--- src/rtl/alu_result_capture.sv ---
// -----------------------------------------------------------------------------
// alu_result_capture
//
// Downstream capture stage of the 32-bit datapath ALU. A start request latches
// the op code, waits an op-dependent settle time so the long multiply/divide
// combinational paths can resolve, then registers the ALU result into the Z
// pair (and into architectural HI/LO for multiply/divide). The control unit
// sees busy while the operation is in flight and a one-cycle done pulse once
// the captured values are visible. HI/LO can also be written directly from the
// bus (mthi/mtlo).
//
// Ports:
//   clk        in   1   single clock, rising edge
//   clr        in   1   asynchronous active-low reset, clears all state
//   start      in   1   request capture of the op currently presented
//   op         in   5   ALU op code, sampled only when start is accepted
//   result_hi  in  32   ALU high result
//   result_lo  in  32   ALU low result
//   hi_wr      in   1   load bus_in into hi_reg
//   lo_wr      in   1   load bus_in into lo_reg
//   bus_in     in  32   data for hi_wr/lo_wr
//   busy       out  1   accepted op not yet captured
//   done       out  1   one-cycle pulse after capture
//   z_hi       out 32   captured result_hi
//   z_lo       out 32   captured result_lo
//   hi_reg     out 32   architectural HI
//   lo_reg     out 32   architectural LO
//   z_zero     out  1   captured (result_lo == 0)
//   z_neg      out  1   captured result_lo[31]
// -----------------------------------------------------------------------------
module alu_result_capture #(
    parameter int unsigned MUL_SETTLE = 2,
    parameter int unsigned DIV_SETTLE = 4,
    parameter int unsigned ALU_SETTLE = 0
) (
    input  logic        clk,
    input  logic        clr,
    input  logic        start,
    input  logic [4:0]  op,
    input  logic [31:0] result_hi,
    input  logic [31:0] result_lo,
    input  logic        hi_wr,
    input  logic        lo_wr,
    input  logic [31:0] bus_in,
    output logic        busy,
    output logic        done,
    output logic [31:0] z_hi,
    output logic [31:0] z_lo,
    output logic [31:0] hi_reg,
    output logic [31:0] lo_reg,
    output logic        z_zero,
    output logic        z_neg
);

    localparam logic [4:0] OP_MUL = 5'd15;
    localparam logic [4:0] OP_DIV = 5'd16;

    // The settle counter is 4 bits wide; parameters are limited to 0..15.
    localparam logic [3:0] MUL_N = 4'(MUL_SETTLE);
    localparam logic [3:0] DIV_N = 4'(DIV_SETTLE);
    localparam logic [3:0] ALU_N = 4'(ALU_SETTLE);

    typedef enum logic [1:0] {
        ST_IDLE    = 2'd0,
        ST_SETTLE  = 2'd1,
        ST_CAPTURE = 2'd2,
        ST_DONE    = 2'd3
    } state_t;

    state_t      state_r;
    state_t      state_s;
    logic [3:0]  cnt_r;
    logic [3:0]  cnt_s;
    logic [4:0]  op_q_r;
    logic [4:0]  op_q_s;
    logic [3:0]  settle_n_s;
    logic        busy_r;
    logic        busy_s;
    logic        done_r;
    logic        done_s;
    logic        capture_s;
    logic        cap_hilo_s;

    logic [31:0] z_hi_r;
    logic [31:0] z_lo_r;
    logic [31:0] hi_reg_r;
    logic [31:0] lo_reg_r;
    logic        z_zero_r;
    logic        z_neg_r;

    // Extra wait cycles before capture for a given op code; undefined codes
    // fall into the generic ALU bucket.
    function automatic logic [3:0] settle_cycles(input logic [4:0] op_code);
        logic [3:0] n;
        case (op_code)
            OP_MUL:  n = MUL_N;
            OP_DIV:  n = DIV_N;
            default: n = ALU_N;
        endcase
        return n;
    endfunction

    // Ops whose result also lands in architectural HI/LO.
    function automatic logic is_muldiv(input logic [4:0] op_code);
        return (op_code == OP_MUL) || (op_code == OP_DIV);
    endfunction

    // Next-state, counter and op-latch logic for the capture sequencer.
    always_comb begin
        state_s    = state_r;
        cnt_s      = cnt_r;
        op_q_s     = op_q_r;
        settle_n_s = settle_cycles(op);
        case (state_r)
            ST_IDLE, ST_DONE: begin
                // DONE accepts a new start exactly like IDLE (back-to-back ops).
                if (start) begin
                    op_q_s = op;
                    if (settle_n_s == 4'd0) begin
                        state_s = ST_CAPTURE;
                        cnt_s   = 4'd0;
                    end else begin
                        state_s = ST_SETTLE;
                        cnt_s   = settle_n_s;
                    end
                end else begin
                    state_s = ST_IDLE;
                end
            end
            ST_SETTLE: begin
                cnt_s = cnt_r - 4'd1;
                // <= rather than == so a corrupted zero count cannot wrap and stall.
                if (cnt_r <= 4'd1) begin
                    state_s = ST_CAPTURE;
                end else begin
                    state_s = ST_SETTLE;
                end
            end
            ST_CAPTURE: begin
                state_s = ST_DONE;
            end
            default: begin
                state_s = ST_IDLE;
                cnt_s   = 4'd0;
            end
        endcase
    end

    // Output decode of the next state so busy/done come straight from flops.
    always_comb begin
        busy_s     = (state_s == ST_SETTLE) || (state_s == ST_CAPTURE);
        done_s     = (state_s == ST_DONE);
        capture_s  = (state_r == ST_CAPTURE);
        cap_hilo_s = capture_s && is_muldiv(op_q_r);
    end

    // Sequencer state, settle counter, latched op and handshake flags.
    always_ff @(posedge clk or negedge clr) begin
        if (!clr) begin
            state_r <= ST_IDLE;
            cnt_r   <= 4'd0;
            op_q_r  <= 5'd0;
            busy_r  <= 1'b0;
            done_r  <= 1'b0;
        end else begin
            state_r <= state_s;
            cnt_r   <= cnt_s;
            op_q_r  <= op_q_s;
            busy_r  <= busy_s;
            done_r  <= done_s;
        end
    end

    // Z pair and flags load on the edge leaving CAPTURE.
    always_ff @(posedge clk or negedge clr) begin
        if (!clr) begin
            z_hi_r   <= 32'h0;
            z_lo_r   <= 32'h0;
            z_zero_r <= 1'b0;
            z_neg_r  <= 1'b0;
        end else if (capture_s) begin
            z_hi_r   <= result_hi;
            z_lo_r   <= result_lo;
            z_zero_r <= (result_lo == 32'h0);
            z_neg_r  <= result_lo[31];
        end else begin
            z_hi_r   <= z_hi_r;
            z_lo_r   <= z_lo_r;
            z_zero_r <= z_zero_r;
            z_neg_r  <= z_neg_r;
        end
    end

    // Architectural HI: a mul/div capture overrides a same-edge bus write.
    always_ff @(posedge clk or negedge clr) begin
        if (!clr) begin
            hi_reg_r <= 32'h0;
        end else if (cap_hilo_s) begin
            hi_reg_r <= result_hi;
        end else if (hi_wr) begin
            hi_reg_r <= bus_in;
        end else begin
            hi_reg_r <= hi_reg_r;
        end
    end

    // Architectural LO: same priority as HI.
    always_ff @(posedge clk or negedge clr) begin
        if (!clr) begin
            lo_reg_r <= 32'h0;
        end else if (cap_hilo_s) begin
            lo_reg_r <= result_lo;
        end else if (lo_wr) begin
            lo_reg_r <= bus_in;
        end else begin
            lo_reg_r <= lo_reg_r;
        end
    end

    assign busy   = busy_r;
    assign done   = done_r;
    assign z_hi   = z_hi_r;
    assign z_lo   = z_lo_r;
    assign hi_reg = hi_reg_r;
    assign lo_reg = lo_reg_r;
    assign z_zero = z_zero_r;
    assign z_neg  = z_neg_r;

endmodule

--- config.mk ---
export PLATFORM = asap7
export DESIGN_NAME = alu_result_capture
export DESIGN_NICKNAME = d
export VERILOG_FILES = /design/src/rtl/alu_result_capture.sv
export SDC_FILE = /design/constraint.sdc
export NUM_CORES = 1
export LEC_CHECK = 0
export BUFFER_PORTS_ARGS = -buffer_cell BUFx4_ASAP7_75t_R
export CORE_ASPECT_RATIO = 0.7
export CORE_MARGIN = 1
export CORE_UTILIZATION = 54
export CORNER = BC
export CTS_CLUSTER_SIZE = 24
export DETAILED_ROUTE_END_ITERATION = 16
export PLACE_DENSITY_LB_ADDON = 0.12
export SETUP_SLACK_MARGIN = 30.0
export SYNTH_ARGS = -nofsm -noshare
export SYNTH_HDL_FRONTEND = slang
export SYNTH_SLANG_ARGS = --single-unit
--- constraint.sdc ---
# times in ps, capacitances in fF
create_clock -name clk -period 230 [get_ports clk]
set_clock_uncertainty 5 [all_clocks]
set_input_delay 34.5 -clock clk [delete_from_list [all_inputs] [get_ports clk]]
set_output_delay 34.5 -clock clk [all_outputs]
set_load 1 [all_outputs]
# After elaboration in Yosys (flattened, before gate mapping)
# Cells that the tools add are included.
classes:
  n_addsub: 1
  mul: 0
  div_mod_pow: 0
  magnitude_cmp: 1
  n_eq_ne: 11
  shifts: 0
  mux: 12
  n_bitwise: 0
  n_reduce_logical: 12
ops:
  columns: ["operator", "count"]
  rows:
  - ["$mux W32", 4]
  - ["$logic_not A32 Y1", 1]
  - ["$eq A5 B4 Y1 const B", 2]
  - ["$eq A5 B5 Y1 const B", 2]
  - ["$eq A2 B2 Y1 const B", 4]
  - ["$pmux W4 S2", 1]
  - ["$mux W2", 3]
  - ["$pmux W2 S3", 1]
  - ["$pmux W3 S2", 1]
  - ["$reduce_bool A2 Y1", 3]
  - ["$eq A2 B1 Y1 const B", 2]
  - ["$le A4 B1 Y1 const B", 1]
  - ["$logic_not A4 Y1", 1]
  - ["$mux W4", 1]
  - ["$reduce_and A2 Y1", 2]
  - ["$sub A4 B1 Y4 const B", 1]
  - ["$mux W3", 1]
  - ["$logic_not A2 Y1", 1]
  - ["$logic_or A1 B1 Y1", 2]
  - ["$ne A2 B2 Y1 const B", 1]
  - ["$reduce_or A2 Y1", 1]
  - ["$logic_and A1 B1 Y1", 1]
totals:
  regBits: 143
  latch_bits: 0
  mem_bits_rw: 0
  rom_bits: 0
  output_inout_bits: 132
  n_memories: 0

# Logic depth before layout (Yosys ltp)
# Gate-level depths: netlist of the first run.
logic_depth:
  word_depth: 8
  ltp_mapped: 7

# Least setup slack after synthesis of the first run
# OpenSTA, ideal clock, no wires.
synth_timing:
  kind: "register -> register"
  from: "reg op_q_r[3]"
  to: "reg hi_reg_r[0] (netlist: hi_reg[0])"
  setup_time_ps: 14.7
  arrival_time_ps: 154.5
  required_ps: 210.3
  path_slack_ps: 55.8
  stages_incl_launch_ff: 5
  n_path_buf: 1
  path_cell_list: "DFFASRHQNx1 -> OR5x1 -> AOI21x1 -> BUFx3 -> OA21x2"
synth_between:
  elab_chain_cells: 4
  word_cells_on_any_way: 6
  cone_classes: "eq/ne (2); mux (1); reduce/logical (3)"
synth_lines:
  columns: ["element", "line", "rtl"]
  rows:
  - ["start: declaration", "74", "logic [4:0] op_q_r;"]
  - ["start signal: assignment", "168", "op_q_r <= op_q_s;"]
  - ["$eq A5 B4 Y1 or $eq A5 B5 Y1 (tied branches)", "105", "return (op_code == OP_MUL) || (op_code == OP_DIV);"]
  - ["$logic_or A1 B1 Y1 *", "105", null]
  - ["$logic_and A1 B1 Y1 *", "154", "cap_hilo_s = capture_s && is_muldiv(op_q_r);"]
  - ["$mux W32 or $reduce_bool A2 Y1 (tied branches)", null, null]
  - ["end signal: assignment", "199", "hi_reg_r <= result_hi;"]
  - ["end signal: assignment", "201", "hi_reg_r <= bus_in;"]
  - ["end signal: assignment", "203", "hi_reg_r <= hi_reg_r;"]
  - ["end: declaration", "86", "logic [31:0] hi_reg_r;"]
# Mark *: on every way between the ends. The rest lies on a longest branch, timed or not.
# A chain may end at the register's enable or synchronous reset.

# Worst setup path in the final report of the first run
layout_timing:
  from: "reg state_r[0]"
  to: "reg hi_reg_r[3] (netlist: hi_reg[3])"
layout_between:
  elab_chain_cells: 3
  word_cells_on_any_way: 4
  cone_classes: "eq/ne (1); mux (1); reduce/logical (2)"
layout_lines:
  columns: ["element", "line", "rtl"]
  rows:
  - ["start: declaration", "70", "state_t state_r;"]
  - ["start signal: assignment", "166", "state_r <= state_s;"]
  - ["$eq A2 B2 Y1 *", "153", "capture_s = (state_r == ST_CAPTURE);"]
  - ["$logic_and A1 B1 Y1 *", "154", null]
  - ["$mux W32 or $reduce_bool A2 Y1 (tied branches)", null, null]
# Marks and branches as above.

==> key figures, run 1 <==
Outcome
  • Status: complete, no violations

Layout
  • Final net count: 1,349
  • Area Overhead vs Synth: 37.2%
  • Multi-input gate area: 49.3 sq um
  • Antenna Cells: 0
  • Reg area: 53.8 sq um
  • Fillers: 962
  • Fraction of layout cells with a size suffix above 1: 0.428

CTS
  • Deepest clock path buffer count: 2
  • Root buffer cell: BUFx4
  • Worst-path clk slew: 12 ps
  • CTS tree: built
  • CTS H-Tree Depth: 4
  • Clock net sink count: 142
  • Num CTS Buffers: 17
  • Later-pin clock latency in the skew report: 62 ps

Route
  • Wirelength per Cell: 2.20 um
  • Total iterations of the first detailed-routing run: 4
  • Post-Route WL: 2950 um
  • Detail Route Antenna Nets: 0
  • DR vias: 9,294
  • DRT iter0 DRCs: 250
  • Residual DRC count: 0
  • Vias per inst: 6.93

Yosys
  • Commonest cells in the netlist: DFFASRHQNx1 (142), INVx1 (136), AO21x1 (135)
  • Netlist cell types: 32
  • Main synth FF type: DFFASRHQNx1
  • Share of the synthesized area in the top cell type: 0.469
  • Ranking of synthesized cells by area: DFFASRHQNx1 (47%), AO211x2 (13%), AO21x1 (10%)
  • Seq/Total Area, Yosys: 0.469
  • Async S/R FF share, synth: 1.00
  • Post-synthesis register bit count: 142
  • Mapped Area: 115 sq um
  • Most frequent cell after synthesis: DFFASRHQNx1
  • Post-synth top area cell: DFFASRHQNx1
  • Synth Warn #: 1
  • Mapped Cells: 781
  • Post-Syn Area per Cell: 0.147 sq um

STA
  • Max-slew violation count: 0
  • Tcrit/Tclk final: 0.869
  • Worst-Margin Slew: 133 ps
  • Fmax achieved: 5000 MHz
  • Final Critical Period: 200 ps
  • Slew headroom: 0.586
  • TNS Setup: 0 ps
  • Fin worst setup slack: 30.1 ps
  • Final setup fails: 0
  • RSZ-0062 raised after global routing: yes
  • Final hold vios: 0

Flow run
  • Maxcap violations: 0

Hold path
  • Worst hold path class: input pin to register

Placed design
  • IO buf count: 237
  • Pre-CTS setup slack: 37.3 ps
  • Hpwl dp: 2040 um
  • Final Wtd Congestion: 0.569

Floorplanning
  • Core Region: 207 sq um
  • Die area: 276 sq um
  • Die H: 14.2 um
  • Die X: 19.4 um
  • Ports: 238
  • Placement Rows: 44
  • Initial Util: 0.556

Global route
  • First-pass GRT wire length: 4450 um
  • Gr ovfl total: 0
  • All-Layer GR Usage: 0.128
  • Pin count of the biggest net entering global routing: 65
  • Vias in the first global route: 8,378

Worst setup path
  • Arr. time, crit path: 241 ps
  • Crit path max fanout: 42
  • CP endpoint kind: register
  • Slowest CP cell: DFFASRHQNx1
  • CP required: 271 ps
  • Crit path cell chain: NAND2x2 > BUFx6f > AO211x2 > OA21x2
  • Startpoint Class: register
  • Kind of critical path: register to register
  • Critical path's largest stage delay: 54 ps

Power
  • P_leak: 76.8 nW
  • Pwr Total: 4.86 mW
  • Power density cells: 30,800 mW/mm^2
  • Maximum VDD drop: 12,200 uV
layout by cell type (no fill, tap or decap), types with 3 or more instances in the layout:
cell,count
TIEHIx1,142
INVx1,136
DFFASRHQNx1,142
BUFx4,238
OR5x1,5
AND3x1,63
BUFx12,3
BUFx2,106
INVx3,6
NOR2x1,72
OA21x2,66
BUFx6f,8
AOI21x1,3
AO211x2,64
BUFx10,16
BUFx3,15
AO21x1,135
OR4x1,5
NAND2x1,4
final timing paths:
path                            slack [ps]  depth (start not counted)        from    endpoint
worst min-delay path                     2                          3  bus_in[25]  lo_reg[25]
max in group asynchronous              165                          3         clr    z_lo[30]
worst max-delay path                    30                          4  state_r[0]   hi_reg[3]
worst min register to register          34                          1      z_zero      z_zero
min in group asynchronous                3                          3         clr     z_hi[8]
worst max register to register          30                          4  state_r[0]   hi_reg[3]
per-layer routing:
metal,routed length (um),GRT usage,share of wire,vias to the layer above
M3,1350,0.243,0.46,855
M5,129,0.0350,0.044,2
M6,2,0,0.00068,0
M1,-,-,-,3374
M2,1020,0.302,0.35,4912
M7,0,0,0,-
M4,450,0.0519,0.15,151
cells by family (layout without fill, tap and decap cells):
logic type | count (synthesis) | in the layout | synth area share
simple gates | 158 | 158 | 0.124
buf+inv | 203 | 535 | 0.102
flops | 142 | 142 | 0.469
compound gates | 274 | 274 | 0.301
xor+xnor | 2 | 2 | 0.00279
fa+ha+maj | 1 | 1 | 0.00114
other cells | 1 | 142 | 0.000381
timing repair:
action / in CTS / in global routing
setup buffers: 0 / 7
hold endpoints to repair: 168 / 29
hold buffers: 85 / 19
gates resized for setup: 0 / 4
setup endpoints to repair: 0 / 49
worst max-delay path, delay by kind of cell, from the launching register on:
| kind | cells | cell delay [ps] |
|---|---|---|
| and+or+nand+nor | 1 | 26 |
| AOI/OAI and AO/OA | 2 | 46 |
| DFF | 1 | 54 |
| buffers and inverters | 1 | 26 |
report_power, final:
| group | total [mW] | switching (mW) | leakage [nW] | internal (mW) |
|---|---|---|---|---|
| Clock | 0.897 | 0.383 | 4.38 | 0.514 |
| Sequential | 1.57 | 0.190 | 16.4 | 1.38 |
| Combinational | 2.39 | 1.12 | 56.0 | 1.26 |
per-stage QoR:
stage / instances / cell area [sq um] / utilization / hold WS, ps
4_1_cts: 1316 / 155 / 0.753 / 0.118
6_report: 1342 / 158 / 0.763 / 2.44
2_1_floorplan: 922 / 121 / - / 12.6
5_1_grt: 1342 / 158 / 0.763 / 0.249
3_5_place_dp: 1201 / 144 / 0.699 / 33.4
3_3_place_gp: 1201 / 144 / 0.699 / 33.3
layout make-up:
type	instances	area share
Sequential cell	142	0.342
Multi-Input combinational cell	435	0.313
Timing Repair Buffer	367	0.220
Tie cell	142	0.0394
Inverter	138	0.0387
Clock buffer	21	0.0259
Tap cell	88	0.0163
Clock inverter	9	0.00463
Power figures use the tool's default switching activity.
==> run 2, diff against run 1 <==
--- a/config.mk
+++ b/config.mk
@@ -5,14 +5,14 @@
 export SDC_FILE = /design/constraint.sdc
 export NUM_CORES = 1
 export LEC_CHECK = 0
-export BUFFER_PORTS_ARGS = -buffer_cell BUFx4_ASAP7_75t_R
 export CORE_ASPECT_RATIO = 0.7
 export CORE_MARGIN = 1
-export CORE_UTILIZATION = 54
+export CORE_UTILIZATION = 60
 export CORNER = BC
 export CTS_CLUSTER_SIZE = 24
 export DETAILED_ROUTE_END_ITERATION = 16
-export PLACE_DENSITY_LB_ADDON = 0.12
+export DONT_BUFFER_PORTS = 1
+export PLACE_DENSITY = 0.88
 export SETUP_SLACK_MARGIN = 30.0
 export SYNTH_ARGS = -nofsm -noshare
 export SYNTH_HDL_FRONTEND = slang
==> key figures, run 2 (synthesis results as in run 1) <==
STA
  • Fmax achieved: 4560 MHz (-8.8%)
  • Hold slack final: -3.56 ps (-6.00 ps)
  • Final hold vios: 4 (+4)
  • Worst-Margin Slew: 259 ps (+127 ps)
  • Tcrit/Tclk final: 0.953 (+0.0835)
  • RSZ-0062 raised after global routing: no
  • Final Critical Period: 219 ps (+19.2 ps)
  • TNS Setup: 0 ps (unchanged)
  • Slew headroom: 0.190 (-0.396)
  • Final setup fails: 0 (unchanged)
  • Max-slew violation count: 0 (unchanged)

Outcome
  • Status: complete, but fails checks
  • Failing checks: negative hold slack

Floorplanning
  • Placement Rows: 42 (-4.5%)
  • Die H: 13.6 um (-4.4%)
  • Core Region: 187 sq um (-9.6%)
  • Initial Util: 0.615 (+0.0589)
  • Ports: 238 (unchanged)
  • Die X: 18.5 um (-4.6%)
  • Die area: 252 sq um (-8.8%)

Layout
  • Multi-input gate area: 49.3 sq um (unchanged)
  • Most frequent cells in the layout: BUFx2 (268), DFFASRHQNx1 (142), TIEHIx1 (142), INVx1 (136), AO21x1 (135)
  • Most common cell after layout, fill and taps aside: BUFx2
  • Fraction of layout cells with a size suffix above 1: 0.390 (-0.0379)
  • Area Overhead vs Synth: 26.8%
  • Antenna Cells: 0 (unchanged)
  • Fillers: 702 (-27%)
  • Reg area: 53.8 sq um (unchanged)
  • Non-Filler Instances: 1,260 (-6.1%)
  • Final net count: 1,269 (-5.9%)

Placed design
  • IO buf count: 0 (-100%)
  • Placed insts: 955 (-20%)
  • Final Wtd Congestion: 0.591 (+3.9%)
  • Hpwl dp: 1920 um (-5.8%)

Route
  • Detail Route Antenna Nets: 0 (unchanged)
  • Total iterations of the first detailed-routing run: 4 (unchanged)
  • Vias per inst: 7.57 (+9.3%)
  • Post-Route WL: 3300 um (+12%)
  • DRT iter0 DRCs: 319 (+28%)
  • Wirelength per Cell: 2.62 um (+19%)
  • DR vias: 9,542 (+2.7%)
  • Residual DRC count: 0 (unchanged)

Power
  • P_leak: 67.1 nW (-13%)
  • Power density cells: 31,000 mW/mm^2 (+0.63%)
  • Maximum VDD drop: 17,300 uV (+42%)
  • Pwr Total: 4.52 mW (-7.0%)

Global route
  • Pin count of the biggest net entering global routing: 141 (+120%)
  • Vias in the first global route: 8,225 (-1.8%)
  • First-pass GRT wire length: 4610 um (+3.4%)
  • Gr ovfl total: 0 (unchanged)
  • All-Layer GR Usage: 0.147 (+0.0187)

CTS
  • Clock net sink count: 142 (unchanged)
  • CTS tree: built
  • Deepest clock path buffer count: 2 (unchanged)
  • Worst-path clk slew: 12 ps (about the same)
  • Root buffer cell: BUFx4
  • Later-pin clock latency in the skew report: 62 ps (about the same)
  • Num CTS Buffers: 17 (unchanged)
  • CTS H-Tree Depth: 4 (unchanged)

Worst setup path
  • CP required: 273 ps (about the same)
  • CP endpoint kind: register
  • Arr. time, crit path: 262 ps (+20 ps)
  • Crit path max fanout: 62 (+48%)
  • Startpoint Class: register
  • Kind of critical path: register to register

Hold path
  • Worst hold path class: input pin to async pin

Flow run
  • Maxcap violations: 0 (unchanged)
==> run 2: cell count changes in the layout (fill, tap and decap cells not counted), moves of 3 or more <==
cell    delta
BUFx2    +162
BUFx6f     -5
INVx4      +3
INVx3      -6
BUFx4    -236
==> run 2: layer usage <==
| metal | up-vias | global-route usage | wire [um] |
|---|---|---|---|
| M3 | 1161 | 0.284 | 1550 |
| M7 | - | 0.000928 | 2 |
| M5 | 3 | 0.0460 | 166 |
| M1 | 3216 | - | - |
| M6 | 2 | 0.000248 | 0 |
| M4 | 185 | 0.0744 | 672 |
| M2 | 4975 | 0.322 | 906 |
==> run 2: what timing repair did <==
item                                   in CTS  in global routing
endpoints found under the hold margin     283                 83
setup buffers                               0                  5
hold buffers                              199                 69
setup endpoints to repair                   0                 96
==> run 2: power breakdown <==
part	internal (mW)	switching (mW)
combinational	0.841	1.08
sequential	1.38	0.201
clock	0.604	0.408
total	2.83	1.69
==> run 2: critical path, cell delays in order, from the launching register on <==
cell,delay (ps)
DFFASRHQNx1,50
INVx4,10
BUFx4,42
AND3x1,34
BUFx2,14
AO21x1,11
==> run 2: path summary, 6_finish.rpt <==
path / from / endpoint / slack, ps / cells after the start
max in group asynchronous: clr / z_lo[18] / 148 / 2
max reg2reg: state_r[1] / z_lo[31] / 11 / 5
max: state_r[1] / z_lo[31] / 11 / 5
min reg2reg: z_zero / z_zero / 37 / 1
min: clr / z_hi[3] / -4 / 2
min in group clk: op[0] / cnt_r[1] / 2 / 3
==> run 2: cell type report <==
cell class / instances / area share
timing repair buffer: 287 / 0.149
sequential: 142 / 0.370
clock inverter: 8 / 0.00821
inverter: 138 / 0.0418
tap: 84 / 0.0168
clock buffer: 24 / 0.0328
multi-input combinational: 435 / 0.339
tie: 142 / 0.0426
==> run 2: through the flow <==
step,instance area (sq um),setup WS (ps),utilization
final,146,10.9,0.780
after global routing,146,14.7,0.780
after CTS,140,30.4,0.750
after detailed placement,119,34.1,0.639
after global placement,119,36.8,0.639
after floorplan,121,55.8,-
==> run 3, diff against run 2 <==
--- a/config.mk
+++ b/config.mk
@@ -5,6 +5,7 @@
 export SDC_FILE = /design/constraint.sdc
 export NUM_CORES = 1
 export LEC_CHECK = 0
+export ABC_AREA = 1
 export CORE_ASPECT_RATIO = 0.7
 export CORE_MARGIN = 1
 export CORE_UTILIZATION = 60
==> key figures, run 3 <==
Yosys
  • Ranking of synthesized cells by area: DFFASRHQNx1 (47%), NOR2x1 (13%), NAND2x1 (8.9%)
  • Compound-Gate Fraction of Synth Area: 0.169 (-0.133)
  • Commonest cells in the netlist: INVx1 (220), NOR2x1 (166), DFFASRHQNx1 (142)
  • Post-Syn Area per Cell: 0.127 sq um (-13%)
  • Mapped Area: 115 sq um (+0.48%)
  • Async S/R FF share, synth: 1.00 (unchanged)
  • Post-synthesis register bit count: 142 (unchanged)
  • Seq/Total Area, Yosys: 0.466 (-0.00225)
  • Main synth FF type: DFFASRHQNx1
  • Mapped Cells: 906 (+16%)
  • Most frequent cell after synthesis: INVx1
  • Main combinational cell family by area after synthesis: simple AND/OR/NAND/NOR gates
  • Post-synth top area cell: DFFASRHQNx1
  • Netlist cell types: 25 (-22%)
  • Share of the synthesized area in the top cell type: 0.466 (-0.00225)
  • Fraction of the mapped netlist area in simple logic gates: 0.244 (+0.120)
  • Area share of fa/ha/maj cells after synthesis: 0 (-0.00114)
  • Synth Warn #: 1 (unchanged)
  • Xor/xnor share of the synthesized area: 0.00139 (-0.00140)

Route
  • DRT iter0 DRCs: 181 (-43%)
  • Detail Route Antenna Nets: 0 (unchanged)
  • Residual DRC count: 0 (unchanged)
  • DR vias: 9,809 (+2.8%)
  • DR WL M3: 1690 um (+8.7%)
  • Total iterations of the first detailed-routing run: 4 (unchanged)
  • Wirelength per Cell: 2.29 um (-13%)
  • Post-Route WL: 3350 um (+1.6%)
  • Routed wl M4: 559 um (-17%)
  • WL M2: 927 um (+2.3%)
  • Vias per inst: 6.70 (-11%)

Floorplanning
  • Die H: 13.6 um (+0.21%)
  • Die X: 18.6 um (+0.21%)
  • Core Region: 187 sq um (+0.33%)
  • Ports: 238 (unchanged)
  • Placement Rows: 42 (unchanged)
  • Die area: 253 sq um (+0.42%)
  • Initial Util: 0.616 (+0.000948)

STA
  • Final Critical Period: 217 ps (-2.10 ps)
  • Worst-Margin Slew: 521 ps (+262 ps)
  • Final setup fails: 0 (unchanged)
  • Max-slew violation count: 105 (+105)
  • Slew headroom: -0.629 (-0.819)
  • Fmax achieved: 4610 MHz (+0.97%)
  • Tcrit/Tclk final: 0.944 (-0.00912)
  • Final hold vios: 0 (-4)
  • RSZ-0062 raised after global routing: yes
  • TNS Setup: 0 ps (unchanged)

Global route
  • First-pass GRT wire length: 4660 um (+1.2%)
  • Pin count of the biggest net entering global routing: 138 (-2.1%)
  • Gr ovfl total: 0 (unchanged)
  • All-Layer GR Usage: 0.149 (+0.00148)
  • Vias in the first global route: 8,842 (+7.5%)

CTS
  • Root buffer cell: BUFx4
  • Later-pin clock latency in the skew report: 63 ps (about the same)
  • Num CTS Buffers: 17 (unchanged)
  • Worst-path clk slew: 14 ps (+2 ps)
  • Deepest clock path buffer count: 2 (unchanged)
  • CTS tree: built
  • Clock net sink count: 142 (unchanged)
  • CTS H-Tree Depth: 4 (unchanged)

Power
  • Power density cells: 32,000 mW/mm^2 (+3.1%)
  • Combinational share of power: 0.492 (+0.067)
  • Clock share of power: 0.182 (-0.042)
  • Power share of the sequential group: 0.325 (-0.026)
  • Power Internal: 2.97 mW (+5.0%)
  • Sw frac: 0.402 (+0.0279)
  • P_leak: 75.1 nW (+12%)
  • Maximum VDD drop: 22,300 uV (+29%)
  • Pwr Total: 4.97 mW (+9.9%)
  • Net Sw Power: 2.00 mW (+18%)

Worst setup path
  • CP endpoint kind: register
  • Startpoint Class: register
  • Crit path max fanout: 10 (-84%)
  • CP required: 271 ps (about the same)
  • Kind of critical path: register to register
  • Arr. time, crit path: 258 ps (-3 ps)

Outcome
  • Status: complete, but fails checks
  • Failing checks: max-slew violations

Layout
  • Fraction of layout cells with a size suffix above 1: 0.298 (-0.0923)
  • Area Overhead vs Synth: 34.5%
  • Antenna Cells: 0 (unchanged)
  • Most common cell after layout, fill and taps aside: BUFx2
  • Final net count: 1,474 (+16%)
  • Most frequent cells in the layout: BUFx2 (285), INVx1 (217), NOR2x1 (157), DFFASRHQNx1 (142), TIEHIx1 (142)
  • Fillers: 679 (-3.3%)

Placed design
  • Hpwl dp: 2020 um (+5.1%)
  • Final Wtd Congestion: 0.588 (-0.54%)
  • IO buf count: 0 (unchanged)

Hold path
  • Worst hold path class: input pin to register

Flow run
  • Maxcap violations: 0 (unchanged)
## run 3: cell type report
class | instances | area [sq um] | area share
clock buffer | 21 | 4.08 | 0.0263
clock inverter | 9 | 0.729 | 0.00470
inverter | 221 | 9.78 | 0.0630
multi-input combinational | 499 | 49.0 | 0.316
sequential | 142 | 53.8 | 0.347
tap | 84 | 2.45 | 0.0158
tie | 142 | 6.21 | 0.0400
timing repair buffer | 345 | 29.1 | 0.187
## run 3: repair_timing
action	in CTS	in global routing
hold buffers	232	53
gates cloned	2	10
pin swaps	4	7
hold endpoints to repair	282	83
setup endpoints to repair	64	98
setup buffers	12	13
## run 3: worst paths after layout
| path | start | endpoint | slack [ps] | cells past startpoint |
|---|---|---|---|---|
| worst max-delay path | op_q_r[1] | hi_reg[10] | 13 | 10 |
| worst max register to register | op_q_r[1] | hi_reg[10] | 13 | 10 |
| worst min-delay path | result_lo[31] | lo_reg[31] | 3 | 5 |
| worst min register to register | z_lo[5] | z_lo[5] | 34 | 1 |
| min in group asynchronous | clr | z_lo[14] | 7 | 4 |
| max in group asynchronous | clr | hi_reg[19] | 53 | 4 |
## run 3: power groups by stage
stage	registers (mW)	clock network (mW)	logic, mW
after floorplan	1.58	0	1.55
after global placement	1.61	0	1.66
after detailed placement	1.62	0	1.69
after CTS	1.59	0.900	2.19
after global routing	1.63	0.934	2.53
final	1.62	0.906	2.44
## run 3: through the flow
stage	hold WS [ps]	util	worst slack, ps	std cells	area, sq um
2_1_floorplan	12.6	-	29.3	1047	122
3_3_place_gp	20.5	0.656	5.27	1111	123
3_5_place_dp	20.5	0.656	0.343	1111	123
4_1_cts	-17.5	0.783	23.9	1387	147
5_1_grt	0.184	0.828	9.59	1463	155
6_report	3.29	0.828	13.0	1463	155
## run 3: worst max-delay path: stages (launching register included)
cell	delay (ps)
DFFASRHQNx1	47
BUFx3	19
NAND2x2	8
NOR2x1	8
NAND2x1	17
NAND2x2	15
AOI21x1	17
BUFx6f	21
BUFx12f	17
NAND2x1	10
NAND2x1	10
## run 3: per-layer routing
layer,vias up,share of wire,GRT usage
M1,3452,-,-
M2,5195,0.28,0.305
M3,986,0.50,0.315
M4,174,0.17,0.0647
M5,2,0.053,0.0429
M6,0,0,0
M7,-,0,0
## run 3: cells by family (layout without fill, tap and decap cells)
logic type                count (synthesis)  in the layout
AOI/OAI and AO/OA                       181            181
and+or+nand+nor                         316            317
other                                     1            142
xor gates and xnor gates                  1              1
buffers and inverters                   265            596
DFF                                     142            142
